## src/rtl/branch_predictor_2bit_if.sv

```systemverilog
`default_nettype none
// ============================================================================
// Module   : branch_predictor_2bit_if
// Brief    : Fetch-lookup / EX-resolution bundle for the 2-bit branch predictor
// Revision : 1.0 - initial release
// ============================================================================
interface branch_predictor_2bit_if;
    logic        pred_valid;
    logic [31:0] pred_pc;
    logic        pred_taken;
    logic        res_valid;
    logic [31:0] res_pc;
    logic        res_taken;
    logic        res_pred;
    logic        miss;
    logic [15:0] resolved;

    modport master (
        output pred_valid, pred_pc, res_valid, res_pc, res_taken, res_pred,
        input  pred_taken, miss, resolved
    );

    modport slave (
        input  pred_valid, pred_pc, res_valid, res_pc, res_taken, res_pred,
        output pred_taken, miss, resolved
    );
endinterface
`default_nettype wire

```

## src/rtl/branch_predictor_2bit.sv

```systemverilog
`default_nettype none
// ============================================================================
// Module   : branch_predictor_2bit
// Brief    : PC-indexed table of 2-bit saturating counters with miss pulse
//            and resolution counter
// Revision : 1.0 - initial release
// ============================================================================
module branch_predictor_2bit #(
    parameter int         INDEX_BITS  = 4,
    parameter logic [1:0] RESET_STATE = 2'b01
) (
    input  wire logic               clock,
    input  wire logic               reset_n,
    branch_predictor_2bit_if.slave  bus
);
    localparam int c_ENTRIES = 1 << INDEX_BITS;

    logic [1:0]            r_table [c_ENTRIES];
    logic                  r_miss;
    logic [15:0]           r_resolved;
    logic [INDEX_BITS-1:0] w_pred_idx;
    logic [INDEX_BITS-1:0] w_upd_idx;
    logic                  w_unused;

    // Word-aligned index; upper PC bits alias onto the same entries.
    assign w_pred_idx = bus.pred_pc[INDEX_BITS+1:2];
    assign w_upd_idx  = bus.res_pc[INDEX_BITS+1:2];
    assign w_unused   = ^{bus.pred_pc[31:INDEX_BITS+2], bus.pred_pc[1:0],
                          bus.res_pc[31:INDEX_BITS+2], bus.res_pc[1:0]};

    // Read is of the registered table, so a same-cycle update is seen next cycle.
    assign bus.pred_taken = bus.pred_valid & r_table[w_pred_idx][1];
    assign bus.miss       = r_miss;
    assign bus.resolved   = r_resolved;

    generate
        for (genvar i = 0; i < c_ENTRIES; i++) begin : g_entry
            always_ff @(posedge clock or negedge reset_n) begin
                if (!reset_n) begin
                    r_table[i] <= RESET_STATE;
                end else if (bus.res_valid && (w_upd_idx == INDEX_BITS'(i))) begin
                    if (bus.res_taken) begin
                        if (r_table[i] != 2'b11) begin
                            r_table[i] <= r_table[i] + 2'b01;
                        end
                    end else begin
                        if (r_table[i] != 2'b00) begin
                            r_table[i] <= r_table[i] - 2'b01;
                        end
                    end
                end
            end
        end
    endgenerate

    // Miss compares the prediction carried down the pipe, not the table.
    always_ff @(posedge clock or negedge reset_n) begin
        if (!reset_n) begin
            r_miss     <= 1'b0;
            r_resolved <= 16'h0000;
        end else begin
            r_miss <= bus.res_valid & (bus.res_pred != bus.res_taken);
            if (bus.res_valid) begin
                r_resolved <= r_resolved + 16'd1;
            end
        end
    end
endmodule
`default_nettype wire

```

## src/flat_wrapper.sv

```systemverilog
// flat-port wrapper written by rule: the top's interface ports become plain ports
module branch_predictor_2bit_flat 
#(
    parameter int         INDEX_BITS  = 4,
    parameter logic [1:0] RESET_STATE = 2'b01
)
  (clock, reset_n, bus_pred_valid, bus_pred_pc, bus_res_valid, bus_res_pc, bus_res_taken, bus_res_pred, bus_pred_taken, bus_miss, bus_resolved);
  branch_predictor_2bit_if bus_i ();
  input  wire logic clock;
  input  wire logic reset_n;
  input wire logic [$bits(bus_i.pred_valid)-1:0] bus_pred_valid;
  input wire logic [$bits(bus_i.pred_pc)-1:0] bus_pred_pc;
  input wire logic [$bits(bus_i.res_valid)-1:0] bus_res_valid;
  input wire logic [$bits(bus_i.res_pc)-1:0] bus_res_pc;
  input wire logic [$bits(bus_i.res_taken)-1:0] bus_res_taken;
  input wire logic [$bits(bus_i.res_pred)-1:0] bus_res_pred;
  output wire logic [$bits(bus_i.pred_taken)-1:0] bus_pred_taken;
  output wire logic [$bits(bus_i.miss)-1:0] bus_miss;
  output wire logic [$bits(bus_i.resolved)-1:0] bus_resolved;
  assign bus_i.pred_valid = bus_pred_valid;
  assign bus_i.pred_pc = bus_pred_pc;
  assign bus_i.res_valid = bus_res_valid;
  assign bus_i.res_pc = bus_res_pc;
  assign bus_i.res_taken = bus_res_taken;
  assign bus_i.res_pred = bus_res_pred;
  assign bus_pred_taken = bus_i.pred_taken;
  assign bus_miss = bus_i.miss;
  assign bus_resolved = bus_i.resolved;
  branch_predictor_2bit #(.INDEX_BITS(INDEX_BITS), .RESET_STATE(RESET_STATE)) u_core (.clock(clock), .reset_n(reset_n), .bus(bus_i));
endmodule
```

## config.mk

```make
export PLATFORM = asap7
export DESIGN_NAME = branch_predictor_2bit_flat
export DESIGN_NICKNAME = d
export VERILOG_FILES = /design/src/rtl/branch_predictor_2bit_if.sv /design/src/rtl/branch_predictor_2bit.sv /design/src/flat_wrapper.sv
export SDC_FILE = /design/constraint.sdc
export NUM_CORES = 1
export LEC_CHECK = 0
export BUFFER_PORTS_ARGS = -buffer_cell BUFx2_ASAP7_75t_R
export CORE_UTILIZATION = 49
export CORNER = TC
export DETAILED_ROUTE_END_ITERATION = 7
export PLACE_DENSITY = 0.78
export SYNTH_ARGS = -nofsm -noshare
export SYNTH_HDL_FRONTEND = slang
export SYNTH_SLANG_ARGS = --single-unit
```

## constraint.sdc

```tcl
# times in ps, capacitances in fF
create_clock -name clock -period 290 [get_ports clock]
set_clock_uncertainty 20 [all_clocks]
set_input_delay 29 -clock clock [delete_from_list [all_inputs] [get_ports clock]]
set_output_delay 29 -clock clock [all_outputs]
set_load 3 [all_outputs]
```

# Word-level counts from Yosys, hierarchy flattened
# Index checks and enable logic that the tools add are counted.
dict set report classes {
  addsub 33
  order_cmp 1
  n_eq_ne 48
  mux 51
  bitwise 3
  n_reduce_logical 65
}
# operator n
set ops {}
lappend ops {{$mux 2} 50}
lappend ops {{$reduce_bool 2->1} 32}
lappend ops {{$reduce_and 3->1} 16}
lappend ops {{$add 2x1->2 const B} 16}
lappend ops {{$eq 4x4->1 const B} 8}
lappend ops {{$ne 2x1->1 const B} 16}
lappend ops {{$ne 2x2->1 const B} 16}
lappend ops {{$sub 2x1->2 const B} 16}
lappend ops {{$add 16x1->16 const B} 1}
lappend ops {{$eq 4x3->1 const B} 4}
lappend ops {{$logic_and 1x1->1} 16}
lappend ops {{$bmux 2 s4} 1}
lappend ops {{$eq 4x2->1 const B} 2}
lappend ops {{$ge 5x5->1 const B} 1}
lappend ops {{$not 4->5} 1}
lappend ops {{$eq 4x1->1 const B} 1}
lappend ops {{$logic_not 4->1} 1}
lappend ops {{$and 1x1->1} 2}
lappend ops {{$ne 1x1->1} 1}
dict set report word_totals {
  reg_bits 49
  input_bits 70
  elab_cells 219
}

# Longest topological paths before layout
# Gate-level depths: netlist of run 1.
dict set report logic_depth {
  depth_word 5
  mapped_depth 7
  ltp_nobuf 5
}

# Worst setup path before layout of run 1
# No wires, ideal clock.
dict set report synth_timing {
  path_kind {register -> register}
  startpoint {register u_core.r_resolved[0], in the netlist u_core.bus.resolved[0]}
  endpoint {register u_core.r_resolved[11], in the netlist u_core.bus.resolved[11]}
  setup_ps 28.6
  t_arrival_ps 257.9
  t_required_ps 241.4
  path_slack_ps -16.5
  stages_incl_launch_ff 6
  n_path_buf 1
  path_cell_list {DFFASRHQNx1 -> OR4x1 -> OR5x1 -> BUFx3 -> OR5x1 -> XNOR2x1}
}
dict set report synth_between {
  elab_chain_len 1
}
# item line
set synth_lines {}
lappend synth_lines {{start: declaration} branch_predictor_2bit.sv:20} ;# logic [15:0] r_resolved;
lappend synth_lines {{start signal: assignment} branch_predictor_2bit.sv:64} ;# r_resolved <= r_resolved + 16'd1;
lappend synth_lines {{$add 16x1->16} branch_predictor_2bit.sv:64}
# Every way passes these cells.
# A chain may end at the register's enable or synchronous reset.

# Worst setup path after layout of run 1
dict set report layout_timing {
  startpoint {register u_core.r_table[21] (netlist bit)}
  endpoint {output port bus_pred_taken}
}
dict set report layout_between {
  elab_chain_len 4
}
# item line
set layout_lines {}
lappend layout_lines {{start: declaration} branch_predictor_2bit.sv:18} ;# logic [1:0] r_table [c_ENTRIES];
lappend layout_lines {{start signal: indexed assignment} branch_predictor_2bit.sv:44} ;# r_table[i] <= r_table[i] + 2'b01;
lappend layout_lines {{start signal: indexed assignment} branch_predictor_2bit.sv:48} ;# r_table[i] <= r_table[i] - 2'b01;
lappend layout_lines {{$bmux 2 s4} branch_predictor_2bit.sv:32} ;# assign bus.pred_taken = bus.pred_valid & r_table[w_pred_idx][1];
lappend layout_lines {{$mux 2 (implied by the code) (2 in series)} branch_predictor_2bit.sv:32}
lappend layout_lines {{$and 1x1->1} branch_predictor_2bit.sv:32}
lappend layout_lines {{end: declaration} flat_wrapper.sv:17} ;# output wire logic [$bits(bus_i.pred_taken)-1:0] bus_pred_taken;
# Every way passes these cells. The select of a mux whose other input is x is not followed.

==> results.toml, run 1 <==
[clock_network]
clock_path_buffers = 2
clk_pin_slew_ps = 47
cts_root_buffer = "BUFx2"
cts_made_buffers = 5
clkSinkCount = 49
insertion_delay_ps = 58
cts_tree = "done"
htree_levels = 2

[cells_and_area]
layout-drive-gt1-share_pct = 30.6
antenna_cells = 0
final_cell_mix = "49 x INVx1, 49 x DFFASRHQNx1, 49 x TIEHIx1, 44 x BUFx2, 36 x AO21x1"
final_core_util_pct = 60.3
area_growth_pct = 19.9
nets = 487
stdcell_area_um2 = 51.4

[placed_design]
dp_hpwl_um = 575
gp_congestion = 0.555
portBuffers = 31
placed_area_um2 = 49.3

[floorplanning]
ios = 88
design.die.area_um2 = 129
core_area_um2 = 85.3
rows = 34
die_h_um = 11.4
die_width_um = 11.4
start_util_pct = 50.3

[setup_path]
start_kind = "flip-flop"
endpoint_kind = "output port"
cp.arrival_ps = 275
critPathKind = "reg2out"
critical_path_peak_fanout = 4
worst_ep_required_time_ps = 241

[timing]
post-route-min-period_ps = 324
drv_slew = 0
hold_violations = 0
tightest_slew_ps = 100
fmax_mhz = 3090
rsz0062_at_grt = "true"
setup_slack_ps = -33.6
post-route-period-util_pct = 112
slew_headroom_pct = 68.7
final.setup.tns_ps = -33.6
setup_viol = 1

[synthesis]
yosysWarningCount = 1
synth_top_area_share_pct = 43.3
yosys-top-cells-area = "DFFASRHQNx1 43%, AO21x1 7.3%, INVx1 5.1%"
synth.avg_cell_area_um2 = 0.136
yosysTopAreaCell = "DFFASRHQNx1"
synth_comb_area_leader = "compound AO/OA/AOI/OAI gates"
synth-compound-area-share_pct = 25.3
ys_types = 30
syn_area_um2 = 42.9
syn-instance-count = 316
synth-simple-area-share_pct = 18.7
synth_adder_area_share_pct = 0
synth_xor_xnor_area_share_pct = 4.96
ys_seq_elements = 49
synth_seq_area_share_pct = 43.3

[route]
wl_per_cell_um = 1.59
route.detailed.drc = 0
ant_nets = 0
wl_m4_um = 67
routed_via_density = 6.47
wl_um = 771
vias = 3142
drt_iter0_drc = 47
dr_wl_m3_um = 402
wl_m2_um = 278
drt_first_pass_iters = 3

[global_route]
overflow = 0
grt_use_total_pct = 7.69
grt_pass1_vias = 2940
grt_pass1_wl_mm = 1.28
grt_max_degree = 37

[pwr]
p_total_uw = 576
p_leak_nw = 36.9
ir_drop_mv = 3.67
power_density_mw_per_mm2 = 11200

[flow_run]
drv_cap = 0

[run_status]
violations = "negative setup slack"
status = "complete, but fails checks"

[hold_path]
hp-class = "in2reg"
## synth_stat cells (all sizes together)
master     instances
NAND2             24
OR5                4
BUF               13
OA21              20
AND5               1
OR3               12
XOR2               1
OR2                2
TIEHI              1
AOI21             14
AO21              36
OR4                7
AOI22              1
NOR2               4
AO221              2
AO22               3
AND4               4
AOI211             3
AND3              11
DFFASRHQN         49
XNOR2             12
AND2              19
AOI221             1
INV               51
OAI21             14
OA211              7
## final timing paths
check,from,slack [ps],endpoint,depth (start not counted)
worst max-delay path,u_core.r_table[21]$_DFFE_PN0P_,-34,bus_pred_taken,6
worst min-delay path,bus_res_pc[5],8,u_core.r_table[0]$_DFFE_PN1P_,4
worst max register to register,u_core.bus.resolved[2]$_DFFE_PN0P_,0.4,u_core.bus.resolved[15]$_DFFE_PN0P_,4
worst min register to register,u_core.r_table[2]$_DFFE_PN1P_,35,u_core.r_table[2]$_DFFE_PN1P_,1
max in group asynchronous,reset_n,190,u_core.r_table[6]$_DFFE_PN1P_,5
min in group asynchronous,reset_n,9,u_core.r_table[23]$_DFFE_PN0P_,5
## routing by layer
layer	global-route usage (%)	up-vias	share of wire, %
M1	-	1211	-
M2	17.3	1738	36
M3	16.3	169	52
M4	2.01	24	8.7
M5	1.95	0	3.1
M6	0	0	0
M7	0	-	0
## power breakdown
group / internal, mW / leakage, nW / switching (mW)
combinational: 0.107 / 27.3 / 0.111
sequential: 0.228 / 8.99 / 0.0383
clock: 0.0246 / 0.614 / 0.0668
total: 0.359 / 36.9 / 0.216
## critical path: stages (launching register included)
cell         delay, ps
DFFASRHQNx1         78
NAND2x1             12
OA211x2             37
OR3x1               30
AND4x1              17
OA21x2              25
BUFx6f              18
## layout make-up
cell class	count	area (um2)
tap	68	1.98
clock inverter	2	0.175
timing repair buffer	59	4.84
tie	49	2.14
sequential	49	18.6
multi-input combinational	202	21.0
inverter	51	2.27
fill	472	33.9
clock buffer	6	0.437
## stage by stage
stage	hold slack, ps	instances	worst slack, ps
global placement	17.9	461	3.02
finish	7.71	486	-33.6
global route	7.86	486	-42.8
detailed placement	18.0	461	0.840
floorplan	-17.7	364	-9.60
CTS	6.00	485	-32.6
## state kept, by name, indices dropped and copies added, names as in the netlist
register,cells
u_core.r_table,32
u_core.bus.resolved,16
u_core.bus.miss,1
## cell families (layout without fill, tap and decap cells)
group	count (synthesis)	after routing
buffers and inverters	64	118
other	1	49
XOR/XNOR	13	13
AND/OR/NAND/NOR	88	88
AO/OA/AOI/OAI	101	101
flip-flops	49	49
## timing repair
item                                    4_1_cts  5_1_grt
endpoints found under the setup margin        7        7
pin swaps                                     5        5
cloned                                        0        0
hold endpoints to repair                     22        0
hold buffers                                  8        0
setup buffers                                 8        1
gates resized for setup                       4        0
Power figures use the tool's default switching activity.
==> inputs of run 2 (changes only) <==
- CORE_UTILIZATION: 49 -> 35
- PLACE_DENSITY: 0.78 -> default
==> results.toml, run 2 (synthesis gave the netlist of run 1 again) <==
[cells_and_area]
area_growth_pct = 22.7
largest_reg_flops = 32
fillers = 626
multi_input_area_um2 = 21.1
final_cell_mix = "49 x DFFASRHQNx1, 49 x TIEHIx1, 48 x INVx1, 38 x BUFx2, 36 x AO21x1"
nets = 493
largest-register = "u_core.r_table"
layout-drive-gt1-share_pct = 31.6
ff_latch_area_um2 = 18.6
antenna_cells = 0

[timing]
slew_headroom_pct = 76.3
final.setup.tns_ps = -26.4
hold_violations = 0
tightest_slew_ps = 75.9
setup_viol = 1
fmax_mhz = 3160
drv_slew = 0
setup_slack_ps = -26.4
post-route-min-period_ps = 316
rsz0062_at_grt = "true"
post-route-period-util_pct = 109

[global_route]
grt_use_total_pct = 5.98
grt_max_degree = 37
grt_pass1_wl_mm = 1.32
overflow = 0
grt_pass1_vias = 2967

[setup_path]
slowest_delay_ps = 71
cp.arrival_ps = 267
crit_chain = "NAND2x1 -> OA211x2 -> OR3x1 -> AND4x1 -> OA21x2 -> BUFx6f"
cp_slowest_cell = "DFFASRHQNx1"
critPathKind = "reg2out"
start_kind = "flip-flop"
worst_ep_required_time_ps = 241
endpoint_kind = "output port"
crit_buf_inv = 1
critical_path_peak_fanout = 3
path_delay_family = "flip-flops"

[pwr]
power_frac_comb_pct = 36.5
ir_drop_mv = 5.85
p_int_uw = 388
p_sw_uw = 222
p_total_uw = 611
p_seq_share_pct = 43.7
power_frac_clock_pct = 19.8
p_leak_nw = 38.5
swShare_pct = 36.4
power_density_mw_per_mm2 = 11600

[run_status]
violations = "negative setup slack"
status = "complete, but fails checks"

[clock_network]
cts_root_buffer = "BUFx4"
clock_path_buffers = 2
insertion_delay_ps = 59
clk_pin_slew_ps = 29
clkSinkCount = 49
cts_made_buffers = 5
htree_levels = 2
cts_tree = "done"

[route]
dr_wl_m3_um = 415
drt_first_pass_iters = 3
wl_m2_um = 323
drt_iter0_drc = 65
wl_m4_um = 42
vias = 3147
routed_via_density = 6.24
wl_um = 810
wl_per_cell_um = 1.61
route.detailed.drc = 0
ant_nets = 0

[floorplanning]
start_util_pct = 36.0
core_area_um2 = 119
rows = 40
design.die.area_um2 = 171
ios = 88
die_width_um = 13.1
die_h_um = 13.1

[placed_design]
portBuffers = 31
gp_congestion = 0.531
dp_hpwl_um = 587

[hold_path]
hp-class = "in2reg"

[flow_run]
drv_cap = 0
run 2: layout make-up:
class,instances,area share (%)
clock buffers,7,1.50
clock inverters,1,0.222
inverters,51,4.35
multi-input cells,203,40.1
flip-flops and latches,49,35.3
well taps,80,4.43
tie cells,49,4.07
repair buffers,64,10.1
run 2: timing repair:
action | 4_1_cts | 5_1_grt
hold buffers | 6 | 1
cloned | 0 | 1
pin swaps | 3 | 2
resized for setup | 4 | 1
setup endpoints to repair | 4 | 7
setup buffers | 7 | 3
endpoints found under the hold margin | 40 | 1
run 2: power by group through the flow:
stage,logic [mW],clock network (mW),registers (mW)
final,0.223,0.121,0.267
after global routing,0.236,0.130,0.270
after CTS,0.223,0.124,0.264
after detailed placement,0.218,0,0.271
after global placement,0.216,0,0.270
after floorplan,0.154,0,0.268
run 2: path summary, 6_finish.rpt:
| kind | startpoint | depth (start not counted) | end | slack, ps |
|---|---|---|---|---|
| worst max-delay path | u_core.r_table[21]$_DFFE_PN0P_ | 6 | bus_pred_taken | -26 |
| max in group asynchronous | reset_n | 5 | u_core.r_table[28]$_DFFE_PN1P_ | 191 |
| worst min-delay path | bus_res_taken | 4 | u_core.r_table[23]$_DFFE_PN0P_ | 3 |
| worst max register to register | u_core.bus.resolved[0]$_DFFE_PN0P_ | 4 | u_core.bus.resolved[15]$_DFFE_PN0P_ | 9 |
| min in group asynchronous | reset_n | 5 | u_core.r_table[13]$_DFFE_PN0P_ | 14 |
| worst min register to register | u_core.r_table[18]$_DFFE_PN1P_ | 1 | u_core.r_table[18]$_DFFE_PN1P_ | 38 |
run 2: stage by stage:
step	util (%)	cell area, um2	hold slack, ps	std cells	setup slack (ps)
2_1_floorplan	-	45.0	-17.7	364	-9.60
3_3_place_gp	42.1	50.1	17.4	478	-0.912
3_5_place_dp	42.1	50.1	18.1	478	-0.844
4_1_cts	43.8	52.2	0.134	499	-28.9
5_1_grt	44.2	52.6	4.43	504	-34.7
6_report	44.2	52.6	3.10	504	-26.4
run 2: per-layer routing:
metal	share of wire, %	track usage, %
M6	0	0
M7	0	0
M2	40	13.1
M5	3.6	1.97
M3	51	12.9
M4	5.2	1.10
run 2: worst register-to-register path, stage by stage (launching register included):
cell and delay (ps):
DFFASRHQNx1 66, OR4x1 49, OR5x2 63, OR3x1 38
XNOR2x2 31
==> inputs of run 3 (changes only) <==
- CORE_ASPECT_RATIO: default -> 1.2
- clock period: 290 -> 370 ps (I/O delays scaled with it)
==> results.toml, run 3 (synthesis gave the netlist of run 1 again) <==
[run_status]
status = "complete, no violations"

[timing]
rsz0062_at_grt = "false"
post-route-min-period_ps = 343
final.setup.tns_ps = 0
hold_violations = 0
setup_slack_ps = 27.0
slew_headroom_pct = 66.4
fmax_mhz = 2920
setup_viol = 0
tightest_slew_ps = 107
drv_slew = 0
post-route-period-util_pct = 92.7

[clock_network]
cts_tree = "done"
clkSinkCount = 49
cts_made_buffers = 5
insertion_delay_ps = 59
cts_root_buffer = "BUFx4"
post-cts-setup-buffer-count = 0
htree_levels = 2
clock_path_buffers = 2
clk_pin_slew_ps = 30

[route]
dr_wl_m3_um = 413
ant_nets = 0
routed_via_density = 6.22
drt_first_pass_iters = 4
wl_m2_um = 307
drt_iter0_drc = 59
wl_m4_um = 39
top_layer_used = "M5"
wl_per_cell_um = 1.62
route.detailed.drc = 0
wl_um = 788
vias = 3031

[cells_and_area]
largest-register = "u_core.r_table"
nets = 468
final_core_util_pct = 42.2
layout-drive-gt1-share_pct = 26.8
stdcell_area_um2 = 50.3
antenna_cells = 0
multi_input_area_um2 = 21.0
final_cells = 487
ff_latch_area_um2 = 18.6
final_common_cell = "INVx1"
fillers = 642
largest_reg_flops = 32
area_growth_pct = 17.3
final_cell_mix = "50 x INVx1, 49 x DFFASRHQNx1, 49 x TIEHIx1, 36 x AO21x1, 36 x BUFx2"

[hold_path]
hp-class = "in2async"

[global_route]
grt_pass1_vias = 2897
grt_use_total_pct = 5.86
grt_pass1_wl_mm = 1.31
overflow = 0
grt_max_degree = 37

[setup_path]
r2r_start = "u_core.bus.resolved[0]$_DFFE_PN0P_"
ff2ff_path_depth = 4
critPathKind = "reg2out"
worst_ep_required_time_ps = 313
endpoint_kind = "output port"
startpoint = "u_core.r_table[5]$_DFFE_PN0P_"
rr_endpoint = "u_core.bus.resolved[11]$_DFFE_PN0P_"
start_kind = "flip-flop"
critical_path_peak_fanout = 5
cp.arrival_ps = 286
r2r_slack_ps = 47

[floorplanning]
ios = 88
design.die.area_um2 = 171
die_h_um = 14.1
die_width_um = 12.1
core_area_um2 = 119
rows = 44
start_util_pct = 35.9

[pwr]
p_leak_nw = 33.8
ir_drop_mv = 1.93
power_density_mw_per_mm2 = 8880

[placed_design]
gp_congestion = 0.521
dp_cells = 475
pre_cts_ws_ps = 48.3
portBuffers = 31
dp_hpwl_um = 579
placed_area_um2 = 49.3

[flow_run]
drv_cap = 0
[run 3: timing repair]
| item | CTS | global route |
|---|---|---|
| hold buffers | 4 | 0 |
| endpoints found under the hold margin | 19 | 0 |
| resized for setup | 0 | 0 |
[run 3: per-layer routing]
metal  vias to the layer above  GRT usage, %
M7                           -             0
M6                           0             0
M5                           0          1.83
M4                          28          1.53
M3                         108          12.7
M2                        1722          12.3
M1                        1173             -
[run 3: how the worst max path moves through the flow]
stage / endpoint / slack [ps] / cells past startpoint
after floorplan: u_core.bus.resolved[11]$_DFFE_PN0P_ / 64 / 5
after global placement: u_core.bus.resolved[11]$_DFFE_PN0P_ / 48 / 4
after detailed placement: u_core.bus.resolved[11]$_DFFE_PN0P_ / 48 / 4
after CTS: bus_pred_taken / 24 / 6
after global routing: bus_pred_taken / 14 / 6
final: bus_pred_taken / 27 / 6
[run 3: metrics by stage]
stage / hold slack (ps) / power, mW
2_1_floorplan: -9.67 / 0.331
3_3_place_gp: 34.9 / 0.366
3_5_place_dp: 34.2 / 0.368
4_1_cts: 2.14 / 0.450
5_1_grt: 0.789 / 0.464
6_report: 2.77 / 0.447
[run 3: power breakdown]
part	switching (mW)	internal (mW)	total (mW)
clock network	0.0539	0.0300	0.0839
registers	0.0378	0.179	0.217
logic	0.0757	0.0702	0.146
total	0.167	0.279	0.447
[run 3: area by class of cell]
| cell class | instances | area share, % |
|---|---|---|
| timing repair buffer | 40 | 6.06 |
| clock inverter | 2 | 0.348 |
| sequential | 49 | 36.9 |
| inverter | 51 | 4.49 |
| tap | 88 | 5.10 |
| tie | 49 | 4.26 |
| clock buffer | 6 | 1.16 |
| multi-input combinational | 202 | 41.7 |
[run 3: worst max-delay path: stages, from the launching register on]
cell,delay (ps)
DFFASRHQNx1,85
NAND2x1,24
OA21x2,25
OR3x1,17
AND4x1,32
OA21x2,22
BUFx2,22
